==> src/rtl/ram_arb_rr.sv <==
// Round-robin arbiter giving NPORT Wishbone-style masters shared access to one RAM slave port.
// Define RAM_ARB_TIMEOUT_EN to abort grants whose slave stalls for TIMEOUT cycles.
module ram_arb_rr #(
  parameter int NPORT   = 4,
  parameter int WIDTH   = 10,
  parameter int TIMEOUT = 64
) (
  input  logic                   wb_clk,
  input  logic                   wb_rst,
  input  logic [NPORT-1:0]       m_cyc,
  input  logic [NPORT-1:0]       m_we,
  input  logic [4*NPORT-1:0]     m_sel,
  input  logic [WIDTH*NPORT-1:0] m_adr,
  input  logic [32*NPORT-1:0]    m_dat,
  output logic [NPORT-1:0]       m_ack,
  output logic [NPORT-1:0]       m_err,
  output logic [32*NPORT-1:0]    m_rdt,
  output logic                   x_cyc,
  output logic                   x_we,
  output logic [3:0]             x_sel,
  output logic [WIDTH-1:0]       x_adr,
  output logic [31:0]            x_dat,
  input  logic                   x_ack,
  input  logic [31:0]            x_rdt
);

  localparam int IW = (NPORT > 1) ? $clog2(NPORT) : 1;

  typedef enum logic {IDLE, GRANT} state_t;

  state_t          state_reg, state_next;
  logic [IW-1:0]   g_reg, g_next;
  logic [IW-1:0]   ptr_reg, ptr_next;
  logic [IW-1:0]   win;
  logic            granted;
  logic            timeout_hit;
  logic            ack_int;

  logic [3:0]       sel_arr [NPORT];
  logic [WIDTH-1:0] adr_arr [NPORT];
  logic [31:0]      dat_arr [NPORT];

  // First requester found scanning upward from ptr+1, wrapping at NPORT.
  function automatic logic [IW-1:0] rr_pick(input logic [NPORT-1:0] req,
                                            input logic [IW-1:0]    ptr);
    logic [IW-1:0] pick;
    logic [IW-1:0] idx;
    logic          found;
    pick  = '0;
    found = 1'b0;
    for (int k = 1; k <= NPORT; k++) begin
      idx = IW'((int'(ptr) + k) % NPORT);
      if (!found && req[idx]) begin
        pick  = idx;
        found = 1'b1;
      end
    end
    return pick;
  endfunction

  assign win = rr_pick(m_cyc, ptr_reg);

  always_ff @(posedge wb_clk or posedge wb_rst) begin
    if (wb_rst) begin
      state_reg <= IDLE;
      g_reg     <= '0;
      ptr_reg   <= IW'(NPORT - 1);
    end else begin
      state_reg <= state_next;
      g_reg     <= g_next;
      ptr_reg   <= ptr_next;
    end
  end

  always_comb begin
    state_next = state_reg;
    g_next     = g_reg;
    ptr_next   = ptr_reg;
    case (state_reg)
      IDLE: begin
        if (|m_cyc) begin
          state_next = GRANT;
          g_next     = win;
          ptr_next   = win;
        end
      end
      GRANT: begin
        if (!m_cyc[g_reg] || timeout_hit) state_next = IDLE;
      end
      default: state_next = IDLE;
    endcase
  end

  genvar gi;
  for (gi = 0; gi < NPORT; gi++) begin : g_port
    logic is_g;
    assign is_g         = (g_reg == IW'(gi));
    assign sel_arr[gi]  = m_sel[4*gi +: 4];
    assign adr_arr[gi]  = m_adr[WIDTH*gi +: WIDTH];
    assign dat_arr[gi]  = m_dat[32*gi +: 32];
    assign m_ack[gi]    = ack_int && is_g;
    assign m_err[gi]    = timeout_hit && is_g;
    assign m_rdt[32*gi +: 32] = (ack_int && is_g && !m_we[gi]) ? x_rdt : 32'd0;
  end

  // Slave-side buses are forced to zero whenever no transfer is presented.
  assign granted = (state_reg == GRANT);
  assign x_cyc   = granted && m_cyc[g_reg];
  assign x_we    = x_cyc && m_we[g_reg];
  assign x_sel   = x_cyc ? sel_arr[g_reg] : 4'd0;
  assign x_adr   = x_cyc ? adr_arr[g_reg] : '0;
  assign x_dat   = (x_cyc && m_we[g_reg]) ? dat_arr[g_reg] : 32'd0;
  assign ack_int = x_cyc && x_ack && !timeout_hit;

`ifdef RAM_ARB_TIMEOUT_EN
  localparam int CW = $clog2(TIMEOUT + 1);

  logic [CW-1:0] tmo_reg, tmo_next;

  assign timeout_hit = granted && (tmo_reg == CW'(TIMEOUT));

  always_comb begin
    tmo_next = tmo_reg;
    if (!granted || (state_next != GRANT) || x_ack) tmo_next = '0;
    else if (x_cyc)                                  tmo_next = tmo_reg + 1'b1;
  end

  always_ff @(posedge wb_clk or posedge wb_rst) begin
    if (wb_rst) tmo_reg <= '0;
    else        tmo_reg <= tmo_next;
  end
`else
  assign timeout_hit = 1'b0;
`endif

endmodule

==> config.mk <==
export PLATFORM = asap7
export DESIGN_NAME = ram_arb_rr
export DESIGN_NICKNAME = d
export VERILOG_FILES = /design/src/rtl/ram_arb_rr.sv
export SDC_FILE = /design/constraint.sdc
export NUM_CORES = 1
export LEC_CHECK = 0
export ABC_CLOCK_PERIOD_IN_PS = 579
export BUFFER_PORTS_ARGS = -buffer_cell BUFx2_ASAP7_75t_R
export CAP_MARGIN = 10
export CORE_AREA = 1 1 13 13.2
export CORNER = TC
export DETAILED_ROUTE_END_ITERATION = 8
export DIE_AREA = 0 0 14 14.2
export GPL_TIMING_DRIVEN = 0
export PLACE_DENSITY = 0.76
export SETUP_SLACK_MARGIN = 30.0
export SLEW_MARGIN = 10
export SYNTH_ARGS = -nofsm -noshare
export SYNTH_HDL_FRONTEND = slang
export SYNTH_SLANG_ARGS = --single-unit
==> constraint.sdc <==
# times in ps, capacitances in fF
create_clock -name wb_clk -period 579 [get_ports wb_clk]
set_clock_uncertainty 10 [all_clocks]
set_input_delay 0 -clock wb_clk [delete_from_list [all_inputs] [get_ports wb_clk]]
set_output_delay 0 -clock wb_clk [all_outputs]
set_load 0.5 [all_outputs]
==> results.md, run 1 <==
- Final Max Tran Viols: 0
- Family with the most delay on the worst path: buffers and inverters
- CTS buffer count: 3
- Die Ht: 14.2 µm
- Commonest non-fill, non-tap cell in the layout: BUFx2
- Final worst slack: 239 ps
- H-Tree Depth: 1
- Sequential area share after synthesis: 0.0391
- Tmin final: 340 ps
- WS Path Type: reg -> out
- Mapped Area: 48.4 µm²
- Mapped Cells: 521
- First-pass GRT wire length: 3330 µm
- DRC viols: 0
- Power Density: 6960 nW/µm²
- Period utilization: 0.587
- GRT Util Overall: 0.133
- Max_slew headroom: 0.834
- Maxcap violations: 0
- YS warnings: 1
- CTS sink cnt: 5
- Clock insertion delay at the later pin of the skew report: 45 ps
- Diodes inserted: 0
- Core box area: 142 µm²
- Routed wire length: 2320 µm
- Pre-CTS setup slack: 289 ps
- CTS tree: done
- Endpoints failing setup: 0
- Placer Congestion: 0.626
- Hpwl dp: 2010 µm
- Wl on M2: 757 µm
- Clock Tree Root: BUFx4
- Final net count: 1,170
- #FFs+latches synth: 5
- CP cell instances: INVx2 > BUFx3 > AND5x1 > BUFx2 > AND2x2 > BUFx2
- M3 routed WL: 887 µm
- Async SR Flop Fraction: 1.00
- Util after Layout: 0.575
- Synth unique cells: 23
- Most frequent cells in the layout: 460 x BUFx2, 227 x AND2x2, 96 x AO21x1
- Final hold viol count: 0
- Vias in the first global route: 6,193
- Post-Layout Cell Count: 1,030
- Min-delay worst type: in -> reg
- Top cell by count, worst path: BUFx2
- Drt first pass iters: 4
- Layout area overhead: 68.4%
- Placed Cells: 1,020
- Post-DRT Antenna Nets: 0
- Worst-path clk slew: 11 ps
- Slowest cell on the critical path: DFFASRHQNx1
- Total Power: 0.568 mW
- I/O pins: 411
- WP data required: 569 ps
- Share of layout cells above drive strength 1: 0.848
- Die Area: 199 µm²
- Ys flop type: DFFASRHQNx1
- Buffers on Ports: 404
- Syn Area/Cell: 0.0930 µm²
- Buffer count from post-CTS setup fixing: 0
- Vias per inst: 6.35
- # rows: 44
- Status: finished clean
- Worst slew pin tran: 53.2 ps
- DR vias: 6,538
- P_leak: 90.7 nW
- Crit. End Element: primary output
- Achievable frequency: 2.94 GHz
- RSZ-0062 raised after global routing: no
- Clk buf depth: 2
- Critical path launch point type: flip-flop
- Crit-path max cell delay: 70 ps
- Setup TNS: 0 ps
- WL/cell: 2.25 µm
- Initial Util: 0.342
- DRT iter0 DRCs: 182
- Grt ovf: 0
- M4 Wirelength: 381 µm
- Chip Width: 14 µm
- Largest net degree at the start of global routing: 11
- Critical path arrival: 330 ps
- Max VDD drop: 0.00180 V
- Buf/Inv on CP: 4
- CP max FO: 10
report_power, final:
part,internal (mW),switching (mW),leakage (nW)
Clock,0.0109,0.00435,0.426
Combinational,0.305,0.225,89.4
Sequential,0.0183,0.00502,0.880
per-layer routing:
metal | global-route usage | vias up | share of wire
M4 | 0.0722 | 278 | 0.16
M5 | 0.0764 | 0 | 0.13
M1 | - | 2558 | -
M7 | 0 | - | 0
M6 | 0 | 0 | 0
M2 | 0.275 | 3076 | 0.33
M3 | 0.232 | 626 | 0.38
final timing paths:
check,cells past startpoint,slack (ps),start,to
setup reg to reg,6,331,g_reg[1],granted
setup / recovery,6,239,g_reg[1],m_rdt[93]
hold reg to reg,2,65,ptr_reg[1],ptr_reg[1]
max in group asynchronous,6,518,wb_rst,ptr_reg[1]
hold / removal,4,7,m_cyc[0],ptr_reg[1]
min in group asynchronous,6,13,wb_rst,granted
final cells by class:
| class | instances | area (µm²) |
|---|---|---|
| fillers | 943 | 60.2 |
| tie cells | 9 | 0.394 |
| multi-input cells | 447 | 41.6 |
| repair buffers | 410 | 29.9 |
| plain buffers | 55 | 4.33 |
| well taps | 88 | 2.57 |
| inverters | 12 | 0.539 |
| clock buffers | 4 | 0.379 |
| flip-flops and latches | 5 | 1.90 |
cell families after synthesis:
group                  Yosys count  share of synthesized area
other                            2                    0.00181
buffers and inverters           67                      0.101
DFF                              5                     0.0391
AOI/OAI and AO/OA              155                      0.324
and+or+nand+nor                292                      0.534
stage by stage:
stage                     hold WS, ps  area, µm²
after global placement         0.0557       80.8
final                            6.58       81.6
after detailed placement        0.337       80.8
after CTS                        6.31       81.6
after floorplan                 -19.3       48.7
after global routing             9.46       81.6
cells in the mapped netlist, types with 3 or more instances:
cell type    instances  share of area
AND2x2             227           0.41
AND3x1               5         0.0090
AND5x1               4         0.0096
AO211x2              4          0.019
AO21x1              96           0.17
BUFx2               49          0.074
BUFx6f               4          0.012
DFFASRHQNx1          5          0.039
INVx1               11         0.0099
NOR2x1               3         0.0054
OA211x2             46           0.11
OA21x2               3         0.0063
OAI21x1              4         0.0096
OR2x2               48          0.087
tightest hold or removal path: cells and delay by family:
kind | cells | cell delay [ps]
compound gates | 1 | 11
simple gates | 2 | 43
buf+inv | 1 | 19
what timing repair did:
| action | in CTS | in global routing |
|---|---|---|
| endpoints found under the hold margin | 6 | 0 |
| hold buffers | 6 | 0 |
| resized for setup | 0 | 0 |
No activity file was read; power rests on OpenSTA's default activity.
==> run 2, diff against run 1 <==
ABC_CLOCK_PERIOD_IN_PS = 320   (was 579)
CORE_AREA = 1 1 13.1 13.3   (was 1 1 13 13.2)
DIE_AREA = 0 0 14.1 14.3   (was 0 0 14 14.2)
PLACE_DENSITY = 0.75   (was 0.76)
clock period = 320 ps   (was 579 ps; I/O delays follow)
==> run 2 against run 1 <==
The flow now finishes with violations (negative setup slack). Core utilization up 14 points. Global-route usage grew 1.5 points. Clock power increased by 89%. Via count is 13% higher. Register-to-register slack got worse by 260 ps. Worst setup slack worse by 250 ps. Critical endpoint is now x_dat[8].
==> results.md, run 2 (synthesis gave the netlist of run 1 again) <==
- Share of layout cells above drive strength 1: 0.858 (+0.00983)
- Gate power share: 0.947 (+0.015)
- Chip Width: 14.1 µm (+0.71%)
- Period utilization: 1.03
- Routed wire length: 2940 µm (+27%)
- Vias per inst: 6.96 (+9.6%)
- Most frequent cells in the layout: 285 x BUFx2, 142 x BUFx6f, 118 x AND2x4
- Buf/Inv on CP: 4 (unchanged)
- Clk buf depth: 2 (unchanged)
- Status: finished with violations
- Post-Layout Cell Count: 1,062 (+3.1%)
- Final Max Tran Viols: 0 (unchanged)
- Final net count: 1,200 (+2.6%)
- I/O pins: 411 (unchanged)
- Sw Pwr: 0.507 mW (+120%)
- Critical path launch point type: flip-flop
- DRT iter0 DRCs: 151 (-17%)
- CP cell instances: BUFx3 > INVx4 > AO211x2 > AND5x2 > BUFx6f > OA211x2 > BUFx3
- Diodes inserted: 0 (unchanged)
- Internal: 0.801 mW (+140%)
- P_leak: 152 nW (+68%)
- Placed Cells: 1,022 (+0.20%)
- Crit. End Element: primary output
- Total Power: 1.31 mW (+130%)
- Max VDD drop: 0.00398 V (+120%)
- Crit path launch: g_reg[1]
- Family with the most delay on the worst path: buffers and inverters
- Grt ovf: 0 (unchanged)
- WL/cell: 2.77 µm (+23%)
- Endpoints failing setup: 32 (+32)
- RSZ-0062 raised after global routing: yes
- Max_slew headroom: 0.802 (-0.0316)
- CP max FO: 10 (unchanged)
- Final hold viol count: 0 (unchanged)
- Crit path depth: 7 (+1)
- Slowest cell on the critical path: DFFASRHQNx1
- Clock insertion delay at the later pin of the skew report: 45 ps (about the same)
- Commonest non-fill, non-tap cell in the layout: BUFx2
- CTS tree: done
- Worst-path clk slew: 12 ps (about the same)
- Achievable frequency: 3.03 GHz
- Power Density: 12,500 nW/µm² (+80%)
- Layout area overhead: 116%
- DRC viols: 0 (unchanged)
- Failing checks: negative setup slack
- Die Area: 202 µm² (+1.4%)
- GRT Util Overall: 0.148 (+0.0150)
- Worst slew pin tran: 63.3 ps (+10.1 ps)
- # rows: 45 (+2.3%)
- Critical path arrival: 320 ps (-10 ps)
- Buffers on Ports: 404 (unchanged)
- Setup crit end: x_dat[8]
- Post-DRT Antenna Nets: 0 (unchanged)
- Clock power share: 0.022 (-0.005)
- WP data required: 310 ps (-259 ps)
- R2r setup slk: 70 ps (-262 ps)
- Vias in the first global route: 6,675 (+7.8%)
- H-Tree Depth: 1 (unchanged)
- CTS sink cnt: 5 (unchanged)
- First-pass GRT wire length: 3740 µm (+12%)
- Hold path depth: 4 (unchanged)
- CTS buffer count: 3 (unchanged)
- Placer Congestion: 0.624 (-0.42%)
- Min-delay worst type: in -> reg
- Initial Util: 0.331 (-0.0106)
- Pre-CTS setup slack: 30.5 ps (-259 ps)
- Top cell by count, worst path: BUFx3
- Drt first pass iters: 4 (unchanged)
- Crit-path max cell delay: 68 ps (-2 ps)
- Core box area: 146 µm² (+3.2%)
- R2R Path End: granted
- Tmin final: 330 ps
- Final worst slack: -10.1 ps (-249 ps)
- DR vias: 7,389 (+13%)
- Hold Slack: 3.75 ps (-2.84 ps)
- Switch share: 0.388 (-0.0242)
- Largest net degree at the start of global routing: 11 (unchanged)
- Proportion of power drawn by flip-flops and latches: 0.031 (-0.010)
- Clock Tree Root: BUFx4
- Worst-case reg-to-reg path depth: 6 (unchanged)
- WS Path Type: reg -> out
- Die Ht: 14.3 µm (+0.70%)
- Hpwl dp: 1960 µm (-2.7%)
- Worst r2r src: g_reg[1]
- Setup TNS: -206 ps (-206 ps)
- Maxcap violations: 0 (unchanged)
run 2: worst min-delay path, cell delays in order:
cell and delay [ps]:
BUFx2 24, OA21x2 28, OAI21x1 10, OAI21x1 8
run 2: per-stage QoR:
stage	area [µm²]	utilization
finish	104	0.714
floorplan	48.7	-
global route	104	0.714
global placement	80.8	0.552
CTS	95.3	0.651
detailed placement	80.8	0.552
run 2: timing repair:
| action | in CTS | in global routing |
|---|---|---|
| pin swaps | 38 | 22 |
| hold buffers | 4 | 0 |
| setup buffers | 7 | 7 |
| endpoints found under the hold margin | 5 | 0 |
| gates resized for setup | 318 | 182 |
| gates cloned | 14 | 4 |
| setup endpoints to repair | 179 | 177 |
run 2: metal layers:
metal	up-vias	track usage	wire, µm
M3	839	0.284	1340
M4	311	0.0721	426
M5	4	0.0710	297
M7	-	0	0
M2	3617	0.295	869
M1	2618	-	-
M6	0	0	3
run 2: worst min path at each step:
| stage | from | to | slack (ps) |
|---|---|---|---|
| final | m_cyc[2] | g_reg[1] | 4 |
| after floorplan | wb_rst | g_reg[0] | -19 |
| after CTS | m_cyc[2] | g_reg[1] | 0.7 |
| after global routing | m_cyc[2] | g_reg[1] | 5 |
| after global placement | wb_rst | granted | 0.05 |
| after detailed placement | wb_rst | granted | 0.7 |
run 2: cell type report:
| cell class | count | area (µm²) |
|---|---|---|
| Multi-Input combinational cell | 447 | 49.2 |
| Timing Repair Buffer | 439 | 42.7 |
| Fill cell | 725 | 41.8 |
| Buffer | 55 | 6.68 |
| Tap cell | 90 | 2.62 |
| Sequential cell | 5 | 1.90 |
| Inverter | 12 | 0.569 |
| Tie cell | 9 | 0.394 |
| Clock buffer | 4 | 0.379 |
| Timing Repair inverter | 1 | 0.0583 |
run 2: power by group through the flow:
stage / registers, mW / clock network (mW) / logic (mW)
3_3_place_gp: 0.0427 / 0 / 0.955
5_1_grt: 0.0413 / 0.0289 / 1.28
2_1_floorplan: 0.0417 / 0 / 0.703
6_report: 0.0406 / 0.0287 / 1.24
3_5_place_dp: 0.0428 / 0 / 0.959
4_1_cts: 0.0398 / 0.0275 / 1.14
==> run 3, diff against run 2 <==
REMOVE_ABC_BUFFERS = 1   (was unset)
==> run 3 against run 2 <==
Sequential power rose by 8.9%. Die area did not move. Largest power group unchanged. Hold slack improved by 8.9 ps. Sequential share of layout area rose by 0.21 points. Worst setup slack got worse by 9.7 ps. Critical path depth rose by 3. Largest cell class is now multi-input gates. Global-route usage rose by 0.56 points. Flip-flop and latch count did not move. Via count fell by 3.4%. The run still ends with negative setup slack unresolved. Core utilization fell by 7.3 points.
==> results.md, run 3 (synthesis gave the netlist of run 1 again) <==
- Commonest non-fill, non-tap cell in the layout: BUFx2
- Routed wire length: 2750 µm (-6.4%)
- Critical path arrival: 330 ps (+10 ps)
- Clk buf depth: 2 (unchanged)
- Sw Pwr: 0.541 mW (+6.7%)
- DRC viols: 0 (unchanged)
- DR vias: 7,139 (-3.4%)
- Core box area: 146 µm² (unchanged)
- Tmin final: 340 ps (+9.72 ps)
- Buffers on Ports: 406 (+0.50%)
- Setup TNS: -529 ps (-323 ps)
- First-pass GRT wire length: 3810 µm (+1.9%)
- CTS sink cnt: 5 (unchanged)
- Vias per inst: 6.81 (-2.2%)
- Endpoints failing setup: 40 (+25%)
- Proportion of power drawn by flip-flops and latches: 0.033 (+0.002)
- DRT iter0 DRCs: 133 (-12%)
- WL/cell: 2.62 µm (-5.2%)
- Hold Slack: 12.6 ps (+8.87 ps)
- RSZ-0062 raised after global routing: yes
- CP max FO: 8 (-2)
- Post-DRT Antenna Nets: 0 (unchanged)
- Most frequent cells in the layout: 272 x BUFx2, 220 x AND2x2, 160 x BUFx3
- Final hold viol count: 0 (unchanged)
- Failing checks: negative setup slack
- Clock power share: 0.020 (-0.002)
- Family with the most delay on the worst path: buffers and inverters
- FILL cells: 802 (+11%)
- CP cell instances: BUFx3 > BUFx12f > BUFx12f > BUFx12f > BUFx12f > AND2x4 > AO21x1 > OR2x2 > OA211x2 > BUFx3
- Internal: 0.814 mW (+1.6%)
- Maxcap violations: 0 (unchanged)
- Layout area overhead: 93.7%
- Crit-path max cell delay: 59 ps (-9 ps)
- Achievable frequency: 2.94 GHz (-2.9%)
- WS Path Type: reg -> out
- Util after Layout: 0.641 (-0.0728)
- Final net count: 1,187 (-1.1%)
- Clock Tree Root: BUFx4
- Hpwl dp: 1870 µm (-4.7%)
- Worst slew pin tran: 103 ps (+40.1 ps)
- Critical path launch point type: flip-flop
- Buf/Inv on CP: 6 (+2)
- Crit. End Element: primary output
- Final worst slack: -19.8 ps (-9.72 ps)
- Largest net degree at the start of global routing: 51 (+40)
- Die Area: 202 µm² (unchanged)
- CTS buffer count: 3 (unchanged)
- Diodes inserted: 0 (unchanged)
- Vias in the first global route: 6,694 (+0.28%)
- I/O pins: 411 (unchanged)
- Worst-path clk slew: 11 ps (about the same)
- Placer Congestion: 0.601 (-3.7%)
- GRT Util Overall: 0.153 (+0.00556)
- Max VDD drop: 0.00369 V (-7.4%)
- H-Tree Depth: 1 (unchanged)
- Status: finished with violations
- Grt ovf: 0 (unchanged)
- # rows: 45 (unchanged)
- Top cell by count, worst path: BUFx12f
- Power Density: 14,400 nW/µm² (+15%)
- Min-delay worst type: in -> reg
- Initial Util: 0.331 (unchanged)
- Period utilization: 1.06 (+0.0304)
- Max_slew headroom: 0.677 (-0.125)
- Share of layout cells above drive strength 1: 0.858 (about the same)
- Gate power share: 0.948 (about the same)
- Clock insertion delay at the later pin of the skew report: 44 ps (about the same)
- Slowest cell on the critical path: DFFASRHQNx1
- P_leak: 109 nW (-28%)
- Chip Width: 14.1 µm (unchanged)
- Drt first pass iters: 4 (unchanged)
- CTS tree: done
- Die Ht: 14.3 µm (unchanged)
- Final Max Tran Viols: 0 (unchanged)
- WP data required: 310 ps (about the same)
- Switch share: 0.399 (+0.0116)
run 3: stage by stage:
stage	instances	setup slack, ps	power, mW	instance area (µm²)
6_report	1049	-19.8	1.35	93.8
5_1_grt	1049	-25.6	1.40	93.8
4_1_cts	1044	-19.2	1.32	92.4
3_5_place_dp	981	-134	0.983	78.9
3_3_place_gp	969	-561	0.831	76.6
2_1_floorplan	473	-358	0.688	44.4
run 3: cell type report:
class | instances | area [µm²] | area share
tap | 90 | 2.62 | 0.0280
timing repair inverter | 1 | 0.0583 | 0.000622
clock buffer | 4 | 0.379 | 0.00404
tie | 9 | 0.394 | 0.00420
sequential | 5 | 1.90 | 0.0202
multi-input combinational | 468 | 48.4 | 0.516
inverter | 12 | 0.671 | 0.00715
timing repair buffer | 460 | 39.3 | 0.419
run 3: power groups by stage:
| stage | registers, mW | logic [mW] | clock network [mW] |
|---|---|---|---|
| 2_1_floorplan | 0.0971 | 0.591 | 0 |
| 3_3_place_gp | 0.105 | 0.726 | 0 |
| 3_5_place_dp | 0.0571 | 0.926 | 0 |
| 4_1_cts | 0.0438 | 1.25 | 0.0271 |
| 5_1_grt | 0.0450 | 1.33 | 0.0281 |
| 6_report | 0.0442 | 1.28 | 0.0269 |
run 3: final timing paths:
check / end / cells after the start / slack, ps / start
min: ptr_reg[1] / 4 / 13 / m_cyc[3]
min in group asynchronous: granted / 6 / 15 / wb_rst
min reg2reg: ptr_reg[1] / 1 / 65 / ptr_reg[1]
max in group asynchronous: ptr_reg[0] / 6 / 257 / wb_rst
max reg2reg: granted / 7 / 60 / g_reg[1]
max: x_adr[9] / 10 / -20 / g_reg[1]
run 3: worst min-delay path, delay by kind of cell:
family                 cells  cell delay [ps]
AO/OA/AOI/OAI              3               48
buffers and inverters      1               30
run 3: repair_timing:
action,4_1_cts,5_1_grt
endpoints found under the hold margin,5,0
pin swaps,167,25
hold buffers,4,0
setup buffers,31,1
gates cloned,24,4
resized for setup,174,28
endpoints found under the setup margin,181,180
run 3: metal layers:
layer | GRT usage | routed length [µm] | vias up
M3 | 0.285 | 1170 | 770
M4 | 0.106 | 520 | 206
M7 | 0.00280 | 5 | -
M5 | 0.0979 | 286 | 4
M1 | - | - | 2668
M2 | 0.267 | 774 | 3489
M6 | 0 | 0 | 2
